**src/rtl/alu_seq_console.sv**
```systemverilog
// alu_seq_console: debounced single-button A/B/opcode entry console driving a registered ALU onto the LEDs
module alu_seq_console #(
  parameter int SIZEDATA   = 8,
  parameter int SIZEOP     = 6,
  parameter int DEB_CYCLES = 4
) (
  input  logic                CLK,
  input  logic                RESET,
  input  logic [SIZEDATA-1:0] SWITCHES,
  input  logic                BTN_LOAD,
  input  logic                BTN_CLEAR,
  output logic [SIZEDATA-1:0] LEDS,
  output logic                C_LED,
  output logic                V_LED,
  output logic                Z_LED,
  output logic                ERR_LED,
  output logic [1:0]          STATE_LEDS,
  output logic                RESULT_VALID
);
  localparam int CW = $clog2(DEB_CYCLES + 1);
  localparam int M = SIZEDATA - 1;
  localparam logic [SIZEOP-1:0] OP_ADD = SIZEOP'(6'b100000);
  localparam logic [SIZEOP-1:0] OP_SUB = SIZEOP'(6'b100010);
  localparam logic [SIZEOP-1:0] OP_AND = SIZEOP'(6'b100100);
  localparam logic [SIZEOP-1:0] OP_OR  = SIZEOP'(6'b100101);
  localparam logic [SIZEOP-1:0] OP_XOR = SIZEOP'(6'b100110);
  localparam logic [SIZEOP-1:0] OP_NOR = SIZEOP'(6'b100111);
  localparam logic [SIZEOP-1:0] OP_SRA = SIZEOP'(6'b000011);
  localparam logic [SIZEOP-1:0] OP_SRL = SIZEOP'(6'b000010);
  typedef enum logic [2:0] {S_A, S_B, S_OP, S_EXEC, S_RES} state_t;
  logic [1:0] raw, pulse;
  assign raw = {BTN_CLEAR, BTN_LOAD};
  // Level is accepted only after DEB_CYCLES consecutive disagreeing samples; pulse fires on accepted rise
  for (genvar g = 0; g < 2; g++) begin : g_deb
    logic s1_q, s2_q, deb_q, pulse_q;
    logic [CW-1:0] cnt_q;
    always_ff @(posedge CLK) begin
      if (RESET) begin
        s1_q <= 1'b0;
        s2_q <= 1'b0;
        deb_q <= 1'b0;
        pulse_q <= 1'b0;
        cnt_q <= '0;
      end else begin
        s1_q <= raw[g];
        s2_q <= s1_q;
        pulse_q <= 1'b0;
        if (s2_q == deb_q) cnt_q <= '0;
        else if (cnt_q == CW'(DEB_CYCLES - 1)) begin
          deb_q <= s2_q;
          pulse_q <= s2_q;
          cnt_q <= '0;
        end else cnt_q <= cnt_q + 1'b1;
      end
    end
    assign pulse[g] = pulse_q;
  end
  logic ld, clr;
  assign ld = pulse[0];
  assign clr = pulse[1];
  state_t state_q, state_d;
  logic [SIZEDATA-1:0] a_q, a_d, b_q, b_d, res_q, res_d, alu_r;
  logic [SIZEOP-1:0] op_q, op_d;
  logic c_q, c_d, v_q, v_d, z_q, z_d, err_q, err_d, alu_c, alu_v, alu_err, big;
  logic [SIZEDATA:0] sum, dif;
  always_comb begin
    sum = {1'b0, a_q} + {1'b0, b_q};
    dif = {1'b0, a_q} - {1'b0, b_q};
    big = b_q >= SIZEDATA'(SIZEDATA);
    alu_r = '0;
    alu_c = 1'b0;
    alu_v = 1'b0;
    alu_err = 1'b0;
    case (op_q)
      OP_ADD: begin
        alu_r = sum[M:0];
        alu_c = sum[SIZEDATA];
        alu_v = (a_q[M] == b_q[M]) && (sum[M] != a_q[M]);
      end
      OP_SUB: begin
        alu_r = dif[M:0];
        alu_c = dif[SIZEDATA];
        alu_v = (a_q[M] != b_q[M]) && (dif[M] != a_q[M]);
      end
      OP_AND: alu_r = a_q & b_q;
      OP_OR:  alu_r = a_q | b_q;
      OP_XOR: alu_r = a_q ^ b_q;
      OP_NOR: alu_r = ~(a_q | b_q);
      OP_SRA: alu_r = big ? {SIZEDATA{a_q[M]}} : $unsigned($signed(a_q) >>> b_q);
      OP_SRL: alu_r = big ? '0 : a_q >> b_q;
      default: alu_err = 1'b1;
    endcase
  end
  always_comb begin
    state_d = state_q;
    a_d = a_q;
    b_d = b_q;
    op_d = op_q;
    res_d = res_q;
    c_d = c_q;
    v_d = v_q;
    z_d = z_q;
    err_d = err_q;
    if (clr) begin
      state_d = S_A;
      a_d = '0;
      b_d = '0;
      op_d = '0;
      res_d = '0;
      c_d = 1'b0;
      v_d = 1'b0;
      z_d = 1'b0;
      err_d = 1'b0;
    end else begin
      case (state_q)
        S_A, S_RES: if (ld) begin
          a_d = SWITCHES;
          state_d = S_B;
        end
        S_B: if (ld) begin
          b_d = SWITCHES;
          state_d = S_OP;
        end
        S_OP: if (ld) begin
          op_d = SWITCHES[SIZEOP-1:0];
          state_d = S_EXEC;
        end
        S_EXEC: begin
          res_d = alu_r;
          c_d = alu_c;
          v_d = alu_v;
          z_d = ~|alu_r;
          err_d = alu_err;
          state_d = S_RES;
        end
        default: state_d = S_A;
      endcase
    end
  end
  always_ff @(posedge CLK) begin
    if (RESET) begin
      state_q <= S_A;
      a_q <= '0;
      b_q <= '0;
      op_q <= '0;
      res_q <= '0;
      c_q <= 1'b0;
      v_q <= 1'b0;
      z_q <= 1'b0;
      err_q <= 1'b0;
    end else begin
      state_q <= state_d;
      a_q <= a_d;
      b_q <= b_d;
      op_q <= op_d;
      res_q <= res_d;
      c_q <= c_d;
      v_q <= v_d;
      z_q <= z_d;
      err_q <= err_d;
    end
  end
  assign LEDS = res_q;
  assign C_LED = c_q;
  assign V_LED = v_q;
  assign Z_LED = z_q;
  assign ERR_LED = err_q;
  assign RESULT_VALID = state_q == S_RES;
  assign STATE_LEDS = (state_q == S_A) ? 2'b00 : (state_q == S_B) ? 2'b01 : (state_q == S_RES) ? 2'b11 : 2'b10;
endmodule

```
**config.mk**
```make
export PLATFORM = asap7
export DESIGN_NAME = alu_seq_console
export DESIGN_NICKNAME = d
export VERILOG_FILES = /design/src/rtl/alu_seq_console.sv
export SDC_FILE = /design/constraint.sdc
export NUM_CORES = 1
export LEC_CHECK = 0
export ABC_AREA = 1
export BUFFER_PORTS_ARGS = -buffer_cell BUFx2_ASAP7_75t_R
export CORE_MARGIN = 2.5
export CORE_UTILIZATION = 60
export CORNER = TC
export CTS_CLUSTER_SIZE = 40
export DETAILED_ROUTE_END_ITERATION = 8
export PLACE_DENSITY = 0.92
export SLEW_MARGIN = 10
export SYNTH_ARGS = -nofsm -noshare
export SYNTH_HDL_FRONTEND = slang
export SYNTH_SLANG_ARGS = --single-unit
export TNS_END_PERCENT = 10
```
**constraint.sdc**
```tcl
# times in ps, capacitances in fF
create_clock -name CLK -period 560 [get_ports CLK]
set_input_delay 28 -clock CLK [delete_from_list [all_inputs] [get_ports CLK]]
set_output_delay 28 -clock CLK [all_outputs]
set_load 2 [all_outputs]
```
# Word-level counts from Yosys, hierarchy flattened
# Cells that the tools add are included.
# classes
addsub,4
magnitude_cmp,1
n_eq_ne,23
shift,2
muxes,13
n_bitwise,8
n_reduce_logical,18
# ops
op,count
8-bit case mux with 8 select lines,1
6-bit equality test (second input constant),6
8-bit two-way mux,2
8-bit OR reduction,2
3-bit by 2-bit equality test with 1-bit output (second input constant),4
6-bit by 2-bit equality test with 1-bit output (second input constant),2
3-bit case mux with 4 select lines,1
3-bit OR reduction,4
2-bit AND reduction,5
8-bit by 8-bit adder with 9-bit output,1
3-bit two-way mux,3
8-bit by 8-bit subtractor with 9-bit output,1
8-bit bitwise AND,1
8-bit by 4-bit greater-or-equal comparator with 1-bit output (second input constant),1
8-bit inverter,1
8-bit OR,1
8-bit by 8-bit >> shifter with 8-bit output,1
8-bit by 8-bit >>> shifter with 8-bit output,1
8-bit bitwise XOR,1
3-bit by 1-bit adder with 3-bit output (second input constant),2
2-bit inequality test (second input constant),3
2-bit two-way mux,2
1-bit inverter,4
1-bit case mux with 2 select lines,2
other kinds (10),17
# totals
regBits,51
out_inout_bits,15
elab_cells,88

# Logic depth before layout (Yosys ltp)
# Gate-level depths: netlist (run 1).
# logic_depth
depth_word,5
ltp_mapped,18
ltp_nobuf,17

# Least setup slack after synthesis (run 1)
# Ideal clock, no wire load.
# synth_path
kind,flip-flop to flip-flop
startpoint,register b_q[0]
endpoint,"register z_q, in the netlist Z_LED"
setup_ps,7.6
arrival_time_ps,415.0
required_ps,552.4
setup_slack_ps,137.4
stages_incl_launch_ff,18
n_path_buf,1
period_less_slack_ps,422.6
path_cell_list,DFFHQNx1 > BUFx2 > INVx1 > NAND2x1 > INVx1 > FAx1 > INVx1 > FAx1 > INVx1 > AOI211x1 > NOR2x1 > AO21x1 > AO21x1 > AO21x1 > NAND2x1 > NOR2x1 > NAND3x1 > AOI21x1
# synth_via
elab_chain_cells,5
# synth_lines
item,line,rtl
"start, declared",62,"logic [SIZEDATA-1:0] a_q, a_d, b_q, b_d, res_q, res_d, alu_r;"
"start signal, assigned",144,b_q <= '0;
"start signal, assigned",154,b_q <= b_d;
8-bit by 4-bit greater-or-equal comparator with 1-bit output (tied with other cells),69,big = b_q >= SIZEDATA'(SIZEDATA);
8-bit two-way mux (tied with other cells),90,OP_SRL: alu_r = big ? '0 : a_q >> b_q;
8-bit case mux with 8 select lines *,74,case (op_q)
8-bit OR reduction *,132,z_d = ~|alu_r;
1-bit zero test *,132,
"end signal, assigned",159,z_q <= z_d;
"end, declared",64,"logic c_q, c_d, v_q, v_d, z_q, z_d, err_q, err_d, alu_c, alu_v, alu_err, big;"
# Every way passes the cells marked *; elsewhere a longest branch is shown, timed or not.
# A chain may end at the register's enable or synchronous reset.

# Worst setup path in the final report (run 1)
# layout_path
startpoint,register state_q[0]
endpoint,"register z_q, in the netlist Z_LED"
# layout_via
elab_chain_cells,1
# layout_lines
item,line,rtl
"start, declared",61,"state_t state_q, state_d;"
"start signal, assigned",152,state_q <= state_d;
3-bit by 2-bit equality test with 1-bit output,115,case (state_q)
# Every way passes these cells.

==> results of run 1 <==
==> final timing paths <==
| path | startpoint | to | slack (ps) |
|---|---|---|---|
| worst max-delay path | state_q[0] | Z_LED | 124 |
| worst min-delay path | RESET | g_deb[0].deb_q | 7 |
| worst max register to register | state_q[0] | Z_LED | 124 |
| worst min register to register | g_deb[0].s1_q | g_deb[0].s2_q | 48 |
==> synthesized netlist by cell type <==
master,instances
NAND3x1,21
OR4x1,10
BUFx4f,3
NOR2x2,9
BUFx2,12
NOR2x1,59
BUFx12f,1
OAI22x1,1
FAx1,4
AOI22x1,2
INVx4,1
DFFHQNx1,51
INVx2,7
OR3x1,8
INVx1,69
NOR3x1,12
AND3x4,1
BUFx6f,4
AOI211x1,3
NAND2x2,10
AOI21x1,38
OR2x2,5
BUFx4,1
AO21x1,17
NAND2x1,68
AND3x1,11
AND2x2,22
OAI21x1,25
AO221x1,2
INVx3,1
AOI221x1,1
MAJx2,2
XNOR2x2,1
OA211x2,25
OA22x2,2
AO21x2,2
BUFx3,4
OA21x2,20
XOR2x2,5
==> what timing repair did <==
item                                   in CTS  in global routing
setup endpoints to repair                   0                  0
endpoints found under the hold margin      22                  0
hold buffers                               14                  0
==> flip-flops by register name, summed over array words and instances, names as in the netlist <==
name	flops
Z_LED	1
clr	1
g_deb.cnt_q	6
g_deb.deb_q	2
a_q	8
g_deb.s1_q	2
ERR_LED	1
V_LED	1
state_q	3
g_deb.pulse_q	1
C_LED	1
op_q	6
b_q	8
LEDS	8
g_deb.s2_q	2
==> where the power goes <==
| group | switching [mW] | internal, mW |
|---|---|---|
| Combinational | 0.00324 | 0.00301 |
| Clock | 0.0376 | 0.0145 |
| Sequential | 0.000348 | 0.107 |
==> layer usage <==
metal | up-vias | global-route usage [%] | wire [microns]
M1 | 1812 | - | -
M2 | 2413 | 14.1 | 442
M3 | 277 | 14.3 | 642
M4 | 34 | 2.18 | 146
M5 | 4 | 1.35 | 30
M6 | 4 | 0 | 0
M7 | - | 0 | 3
==> cells by family after synthesis <==
kind of cell / after synthesis / share of synthesized area (%)
and+or+nand+nor: 236 / 38.6
AOI/OAI and AO/OA: 138 / 24.9
buffers and inverters: 103 / 9.67
DFF: 51 / 23.5
xor gates and xnor gates: 6 / 1.52
adders and majority gates: 6 / 1.71
==> final cells by class <==
cell class                 instances  area, sq um  share of cell area, %
multi-input combinational        386         42.2                   63.2
sequential                        51         14.9                   22.3
inverter                          78         3.59                   5.37
timing repair buffer              44         3.27                   4.89
tap                               74         2.16                   3.23
clock buffer                       6        0.481                  0.721
clock inverter                     2        0.190                  0.284
==> metrics by stage <==
stage               hold slack, ps  utilization (%)  power (mW)  worst slack (ps)
finish                        7.45             65.5       0.166               124
global route                  5.66             65.5       0.170               103
CTS                           7.16             65.5       0.167               129
detailed placement            50.0             63.8       0.117               135
global placement              49.8             63.8       0.117               144
floorplan                     35.1                -       0.115               137
==> worst max-delay path: stages, from the launching register on <==
cell and delay, ps:
DFFHQNx1 80, INVx1 49, AND3x1 76, INVx1 70, AOI21x1 29, NAND2x1 15, NOR2x1 18, NAND2x2 14
NOR2x2 13, NAND2x2 10, NOR3x1 14, NAND3x1 12, AOI21x1 13
==> results.md, run 1 <==
- Status: finished clean
- CTS tree: done
- Final HPWL DP: approximately 1 mm
- Tightest Pin Transition: 138 ps
- Root Driver: BUFx2
- Layout cell share with drive strength beyond 1: between 20% and 30%
- Power Density: roughly 2500 nW/um^2
- Fmax: 2290 MHz
- Placed insts: 619
- Die Y: ~15 microns
- Antenna-violating nets left: 0
- Clk pin slew, worst setup/hold paths: slightly above 50 ps
- Syn_nets: between 500 and 600
- Setup bufs post-CTS: 0
- Die W: 15.3 microns
- Distinct cells, synth: 39
- Die area: about 230 sq um
- IO buf count: 26
- FF+latch count, synth: 51
- First-pass GRT wire length: between 2 and 2.5 mm
- Period minus WS final: around 440 ps
- Core area: 102 sq um
- Setup Skew: around 6.6 ps
- Starting DRC count in detailed routing: 158
- WHS Path Cells: 4
- Final Max Slew Viols: 0
- CP arrival: just under 500 ps
- Most frequent cells in the layout: INVx1, NAND2x1, NOR2x1, DFFHQNx1, BUFx2
- Syn avg cell area: between 0.1 and 0.15 sq um
- Cell Count, Final, Fillers Out: ~640
- Total routed wirelength: between 1 and 1.5 mm
- Synth top area share: 23.5%
- Post_cts resized: 0
- Most area-consuming cells after synthesis: DFFHQNx1, NAND2x1, NOR2x1
- Final instance area: roughly 67 sq um
- MaxCap Viol Count: 0
- Clock Latency Late Sink: roughly 61 ps
- Drt pass-1 iters: 4
- DR DRC count: 0
- CP Class: flop to flop
- Fill cell count: around 490
- Vias per cell: a little over 7
- Worst Hold Class: input port to flop
- Clock Path Buffers: 2
- Ys Warns: 1
- Post-Syn Area: 63.2 sq um
- Sequential-to-total area share from yosys stat: a little under a quarter
- DR vias: 4544
- Total global routing overflow: 0
- Commonest non-fill, non-tap cell in the layout: INVx1
- Placed Area: 65.1 sq um
- Fin Setup TNS: 0 ps
- CP Max Fanout: 13
- Final Wtd Congestion: 0.661
- Cts bufs inserted: 5
- H-tree depth: 2
- Post-Synthesis Cells: 540
- Post-synth top area cell: DFFHQNx1
- Crit end category: flop
- Antenna diodes: 0
- Vias in the first global route: about 4.3k
- Slew HR: between 50% and 60%
- Initial Util: between 60 and 70%
- R2r worst-path depth: 12
- GRT Total Usage: 6.65%
- Post-DR wirelength/cell: a little under 2 microns
- LEAKAGE: between 60 and 70 nW
- Final #Nets: 582
- Tcrit/Tclk final: just under 80%
- Startpoint Class: flop
- Largest net degree at the start of global routing: 33
- Cell row count: 37
- RSZ-0062 raised after global routing: false
- Hold Fails Final Rpt: 0
- Number of clock sinks: 51
- # setup viols final: 0
- Peak supply drop: roughly 1.0 mV
- Top-Level Pins: 27
- Syn-to-layout area delta: 5.65%
- Worst EP required: 604 ps
Note: power is estimated with default switching activity, not from simulation.
==> run 2: changes to the inputs <==
--- a/config.mk
+++ b/config.mk
@@ -8,11 +8,11 @@
 export ABC_AREA = 1
 export BUFFER_PORTS_ARGS = -buffer_cell BUFx2_ASAP7_75t_R
 export CORE_MARGIN = 2.5
-export CORE_UTILIZATION = 60
+export CORE_UTILIZATION = 56
 export CORNER = TC
 export CTS_CLUSTER_SIZE = 40
 export DETAILED_ROUTE_END_ITERATION = 8
-export PLACE_DENSITY = 0.92
+export PLACE_DENSITY = 0.9
 export SLEW_MARGIN = 10
 export SYNTH_ARGS = -nofsm -noshare
 export SYNTH_HDL_FRONTEND = slang
==> constraint.sdc (replaced) <==
# times in ps, capacitances in fF
create_clock -name CLK -period 370 [get_ports CLK]
set_input_delay 18.5 -clock CLK [delete_from_list [all_inputs] [get_ports CLK]]
set_output_delay 18.5 -clock CLK [all_outputs]
set_load 2 [all_outputs]
==> run 2 against run 1 <==
Compared with the run above: critical endpoint unchanged; cell count rose by 5.1%; sequential share of layout area decreased by 0.98 points; via count is 6.6% higher; clock skew grew 1.0 ps; global-route usage shrank 0.16 points; sequential power is 52% higher; cell area up 4.6%; power up 51%; the flow now finishes with violations (negative setup slack).
==> results.md, run 2 (synthesized netlist as in run 1, its figures left out) <==
- Status: finished with violations
- Violated checks: negative setup slack
- Clock Latency Late Sink: 61 ps (about the same)
- Drt pass-1 iters: 4 (unchanged)
- Multi-input gate area: 42.3 sq um (+0.14%)
- CP Max Fanout: 3 (-10)
- Die Y: 15.6 microns (+2.4%)
- Peak supply drop: 2.37 mV (+130%)
- Antenna diodes: 0 (unchanged)
- CTS tree: done
- Most frequent cells in the layout: NAND2x1, INVx1, NOR2x1, BUFx2, DFFHQNx1
- Final WS setup: -16.4 ps (-140 ps)
- Setup Skew: 7.68 ps (+1.04 ps)
- Die W: 15.6 microns (+2.4%)
- R2r worst-path depth: 15 (+3)
- Final #Nets: 613 (+5.3%)
- MaxCap Viol Count: 0 (unchanged)
- Total global routing overflow: 0 (unchanged)
- Slew HR: 56.1% (-0.89 points)
- IO buf count: 26 (unchanged)
- First-pass GRT wire length: 2.16 mm (+4.4%)
- Commonest non-fill, non-tap cell in the layout: NAND2x1
- Worst Hold Class: input port to flop
- Top-Level Pins: 27 (unchanged)
- Startpoint Class: flop
- Hold_ws: 2.83 ps (-4.63 ps)
- GRT Total Usage: 6.49% (-0.16 points)
- DR vias: 4845 (+6.6%)
- Clock Path Buffers: 2 (unchanged)
- Total routed wirelength: 1.33 mm (+4.7%)
- Syn-to-layout area delta: 10.5%
- Pwr Total: 0.250 mW (+51%)
- Die area: 244 sq um (+4.8%)
- Fmax: 2590 MHz (+13%)
- Period minus WS final: 386 ps (-49.5 ps)
- Crit end category: flop
- Vias per cell: 7.19 (+1.4%)
- Root Driver: BUFx2
- Vias in the first global route: 4510 (+4.4%)
- CP Class: flop to flop
- H-tree depth: 2 (unchanged)
- Cts bufs inserted: 5 (unchanged)
- Hold Fails Final Rpt: 0 (unchanged)
- DR DRC count: 0 (unchanged)
- LEAKAGE: 74.0 nW (+8.8%)
- Core area: 109 sq um (+6.5%)
- Final Max Slew Viols: 0 (unchanged)
- Initial Util: 58.2% (-3.8 points)
- Largest net degree at the start of global routing: 32 (-3.0%)
- Fill cell count: 494 (+1.4%)
- Tightest Pin Transition: 140 ps (+2.85 ps)
- Number of clock sinks: 51 (unchanged)
- Final Wtd Congestion: 0.644 (-2.5%)
- Tcrit/Tclk final: 104% (+27 points)
- Storage cell area: 14.9 sq um (unchanged)
- CP arrival: 430 ps (-50 ps)
- Clk pin slew, worst setup/hold paths: 52 ps (about the same)
- Post-DR wirelength/cell: 1.97 microns (-0.46%)
- Cell row count: 38 (+2.7%)
- Antenna-violating nets left: 0 (unchanged)
- Layout cell share with drive strength beyond 1: 33.6% (+4.5 points)
- Starting DRC count in detailed routing: 132 (-16%)
- Final HPWL DP: 1.07 mm (+4.6%)
- WHS Path Cells: 3 (-1)
- Worst EP required: 414 ps (-191 ps)
- Power Density: 3590 nW/um^2 (+44%)
- RSZ-0062 raised after global routing: true
- # setup viols final: 3 (+3)
## run 2: path summary, 6_finish.rpt
path | to | from | slack [ps]
setup / recovery | Z_LED | b_q[0] | -16
hold / removal | b_q[1] | SWITCHES[1] | 3
setup reg to reg | Z_LED | b_q[0] | -16
hold reg to reg | g_deb[1].s2_q | g_deb[1].s1_q | 48
## run 2: metrics by stage
stage | instances | utilization [%] | cell area, sq um | TNS, ps | setup WS [ps]
3_3_place_gp | 644 | 62.0 | 67.3 | -9.68 | -6.65
2_1_floorplan | 540 | - | 63.4 | -39.2 | -17.9
6_report | 674 | 64.3 | 69.8 | -30.5 | -16.4
4_1_cts | 670 | 64.0 | 69.5 | -21.0 | -12.9
5_1_grt | 674 | 64.3 | 69.8 | -99.1 | -32.1
3_5_place_dp | 644 | 62.0 | 67.3 | -24.3 | -14.7
## run 2: report_power, final
group          switching [mW]  internal (mW)  leakage (nW)
sequential           0.000529          0.162          11.2
combinational         0.00542        0.00556          62.2
clock                  0.0568         0.0199         0.628
## run 2: layer usage
metal	routed length (microns)	share of wire (%)	track usage [%]	up-vias
M6	0	0	0.0246	2
M3	674	51	13.6	328
M2	459	35	14.2	2597
M1	-	-	-	1874
M7	2	0.15	0.117	-
M4	157	12	2.16	42
M5	32	2.4	1.25	2
## run 2: layout make-up
type	instances	area share, %
Clock buffer	6	0.626
Timing Repair Buffer	75	8.52
Inverter	78	5.28
Clock inverter	2	0.564
Sequential cell	51	21.3
Multi-Input combinational cell	386	60.5
Tap cell	76	3.17
## run 2: repair_timing
item / 4_1_cts / 5_1_grt
endpoints found under the hold margin: 23 / 4
hold buffers: 16 / 4
endpoints found under the setup margin: 3 / 5
resized for setup: 1 / 0
pin swaps: 2 / 1
setup buffers: 2 / 0
## run 2: worst max-delay path, cell delays in order (launching register included)
cell and delay, ps:
DFFHQNx1 76, BUFx3 27, NOR2x1 14, FAx1 31
INVx1 20, FAx1 33, XNOR2x2 45, AOI21x1 14
NAND2x1 12, NOR2x1 18, NAND2x2 15, NOR2x2 14
NAND2x2 10, NOR3x1 13, NAND3x1 12, AOI21x1 13
==> run 3: changes to the inputs <==
--- a/config.mk
+++ b/config.mk
@@ -10,6 +10,7 @@
 export CORE_MARGIN = 2.5
 export CORE_UTILIZATION = 56
 export CORNER = TC
+export CTS_BUF_LIST = BUFx16f_ASAP7_75t_R
 export CTS_CLUSTER_SIZE = 40
 export DETAILED_ROUTE_END_ITERATION = 8
 export PLACE_DENSITY = 0.9
==> run 3 against run 2 <==
Compared with the run above: the flow still finishes with violations (negative setup slack); via count decreased by 2.0%; sequential share of layout area is essentially flat; hold slack improved by 8.2 ps; clock-buffer cell count fell by 1; setup slack worse by 1.8 ps; non-clock buffer count shrank 15; cell count down 2.2%; power is 34% higher; critical endpoint unchanged; largest cell class unchanged; highest routed layer is now M5.
==> results.md, run 3 (synthesized netlist as in run 1, its figures left out) <==
- Status: finished with violations
- Total routed wirelength: 1.35 mm (+2.2%)
- CP arrival: 422 ps (-9 ps)
- Final Wtd Congestion: 0.644 (unchanged)
- Fill cell count: 497 (+0.61%)
- Crit end category: flop
- Vias per cell: 7.20 (+0.23%)
- Tightest Pin Transition: 141 ps (+0.323 ps)
- CP Max Fanout: 2 (-1)
- First-pass GRT wire length: 2.18 mm (+1.3%)
- Final HPWL DP: 1.07 mm (unchanged)
- Commonest non-fill, non-tap cell in the layout: NAND2x1
- Cell row count: 38 (unchanged)
- MaxCap Viol Count: 0 (unchanged)
- Initial Util: 58.2% (unchanged)
- Vias in the first global route: 4449 (-1.4%)
- Period minus WS final: 388 ps (+1.84 ps)
- Syn-to-layout area delta: 10.7%
- Tcrit/Tclk final: 105% (+0.50 points)
- Top-Level Pins: 27 (unchanged)
- Layout cell share with drive strength beyond 1: 31.7% (-1.9 points)
- Total global routing overflow: 0 (unchanged)
- Setup Skew: 3.87 ps (-3.80 ps)
- Most frequent cells in the layout: NAND2x1, INVx1, NOR2x1, DFFHQNx1, AOI21x1
- M4 Routed Length: 160 microns (+1.9%)
- Clock Path Buffers: 2 (unchanged)
- Pwr Total: 0.337 mW (+34%)
- Drt pass-1 iters: 4 (unchanged)
- Peak supply drop: 4.64 mV (+96%)
- Starting DRC count in detailed routing: 127 (-3.8%)
- Utilization after layout: 64.4% (+0.13 points)
- Final WS setup: -18.2 ps (-1.84 ps)
- M3 routed WL: 698 microns (+3.6%)
- DR vias: 4748 (-2.0%)
- Cts bufs inserted: 5 (unchanged)
- H-tree depth: 2 (unchanged)
- Final Max Slew Viols: 0 (unchanged)
- Slew HR: 56.0% (-0.10 points)
- Wl on M2: 461 microns (+0.44%)
- Clk pin slew, worst setup/hold paths: 14 ps (-38 ps)
- Clock Latency Late Sink: 42 ps (-19 ps)
- # setup viols final: 2 (-1)
- Antenna-violating nets left: 0 (unchanged)
- Antenna diodes: 0 (unchanged)
- Die W: 15.6 microns (unchanged)
- IO buf count: 26 (unchanged)
- Worst EP required: 403 ps (-10 ps)
- Final #Nets: 598 (-2.4%)
- Hold_ws: 11.1 ps (+8.23 ps)
- Core area: 109 sq um (unchanged)
- Startpoint Class: flop
- Number of clock sinks: 51 (unchanged)
- Root Driver: BUFx16f
- CP Class: flop to flop
- Largest net degree at the start of global routing: 32 (unchanged)
- RSZ-0062 raised after global routing: true
- DR DRC count: 0 (unchanged)
- LEAKAGE: 75.4 nW (+1.9%)
- Fmax: 2580 MHz (-0.47%)
- Worst Hold Class: input port to flop
- GRT Total Usage: 6.61% (+0.12 points)
- Post-DR wirelength/cell: 2.05 microns (+4.5%)
- CTS tree: done
- Violated checks: negative setup slack
- Hold Fails Final Rpt: 0 (unchanged)
- Die Y: 15.6 microns (unchanged)
- Top Metal Used: M5
- Die area: 244 sq um (unchanged)
- Fin Setup TNS: -18.9 ps (+11.7 ps)
- Power Density: 4810 nW/um^2 (+34%)
-- run 3: cell types whose count changed in the layout (fill, tap and decap cells not counted), sizes merged --
cell and change:
INV +1, BUF -16
-- run 3: cell type report --
type	instances	area (sq um)	share of cell area [%]
inverter	78	3.69	5.27
tap	76	2.22	3.17
clock buffer	5	1.60	2.29
sequential	51	14.9	21.3
multi-input combinational	386	42.3	60.4
timing repair buffer	60	4.88	6.98
clock inverter	3	0.437	0.625
-- run 3: where the power goes --
part | total [mW] | internal [mW] | switching [mW]
sequential | 0.166 | 0.165 | 0.000529
clock | 0.163 | 0.0971 | 0.0658
combinational | 0.00798 | 0.00329 | 0.00463
-- run 3: routing by layer --
layer,GRT usage (%),vias up
M2,14.2,2559
M3,14.1,311
M6,0,0
M1,-,1844
M7,0,-
M4,2.41,34
M5,1.14,0
-- run 3: through the flow --
stage	std cells	worst slack (ps)	instance area (sq um)
floorplan	540	-17.9	63.4
global placement	644	-6.65	67.3
detailed placement	644	-14.7	67.3
CTS	656	-12.5	69.7
global route	659	-35.2	70.0
finish	659	-18.2	70.0
-- run 3: what timing repair did --
item,in CTS,in global routing
endpoints found under the setup margin,3,5
setup buffers,1,3
endpoints found under the hold margin,4,0
hold buffers,3,0
gates resized for setup,1,0
pin swaps,2,8
-- run 3: final timing paths --
kind / start / to / slack (ps) / cells after the start
min: SWITCHES[6] / b_q[6] / 11 / 2
max reg2reg: a_q[0] / Z_LED / -18 / 18
max: a_q[0] / Z_LED / -18 / 18
min reg2reg: g_deb[0].s1_q / g_deb[0].s2_q / 50 / 1
-- run 3: worst max-delay path, stage by stage (launching register included) --
cell and delay (ps):
DFFHQNx1 59, INVx2 15, NAND2x2 14, INVx2 9
FAx1 26, INVx1 21, FAx1 25, INVx1 19
BUFx3 22, XOR2x2 33, AOI21x1 11, NAND2x1 14
NOR2x1 16, NAND2x2 19, NOR2x2 14, NAND2x2 13
NOR3x1 14, NAND3x1 20, AOI21x1 11
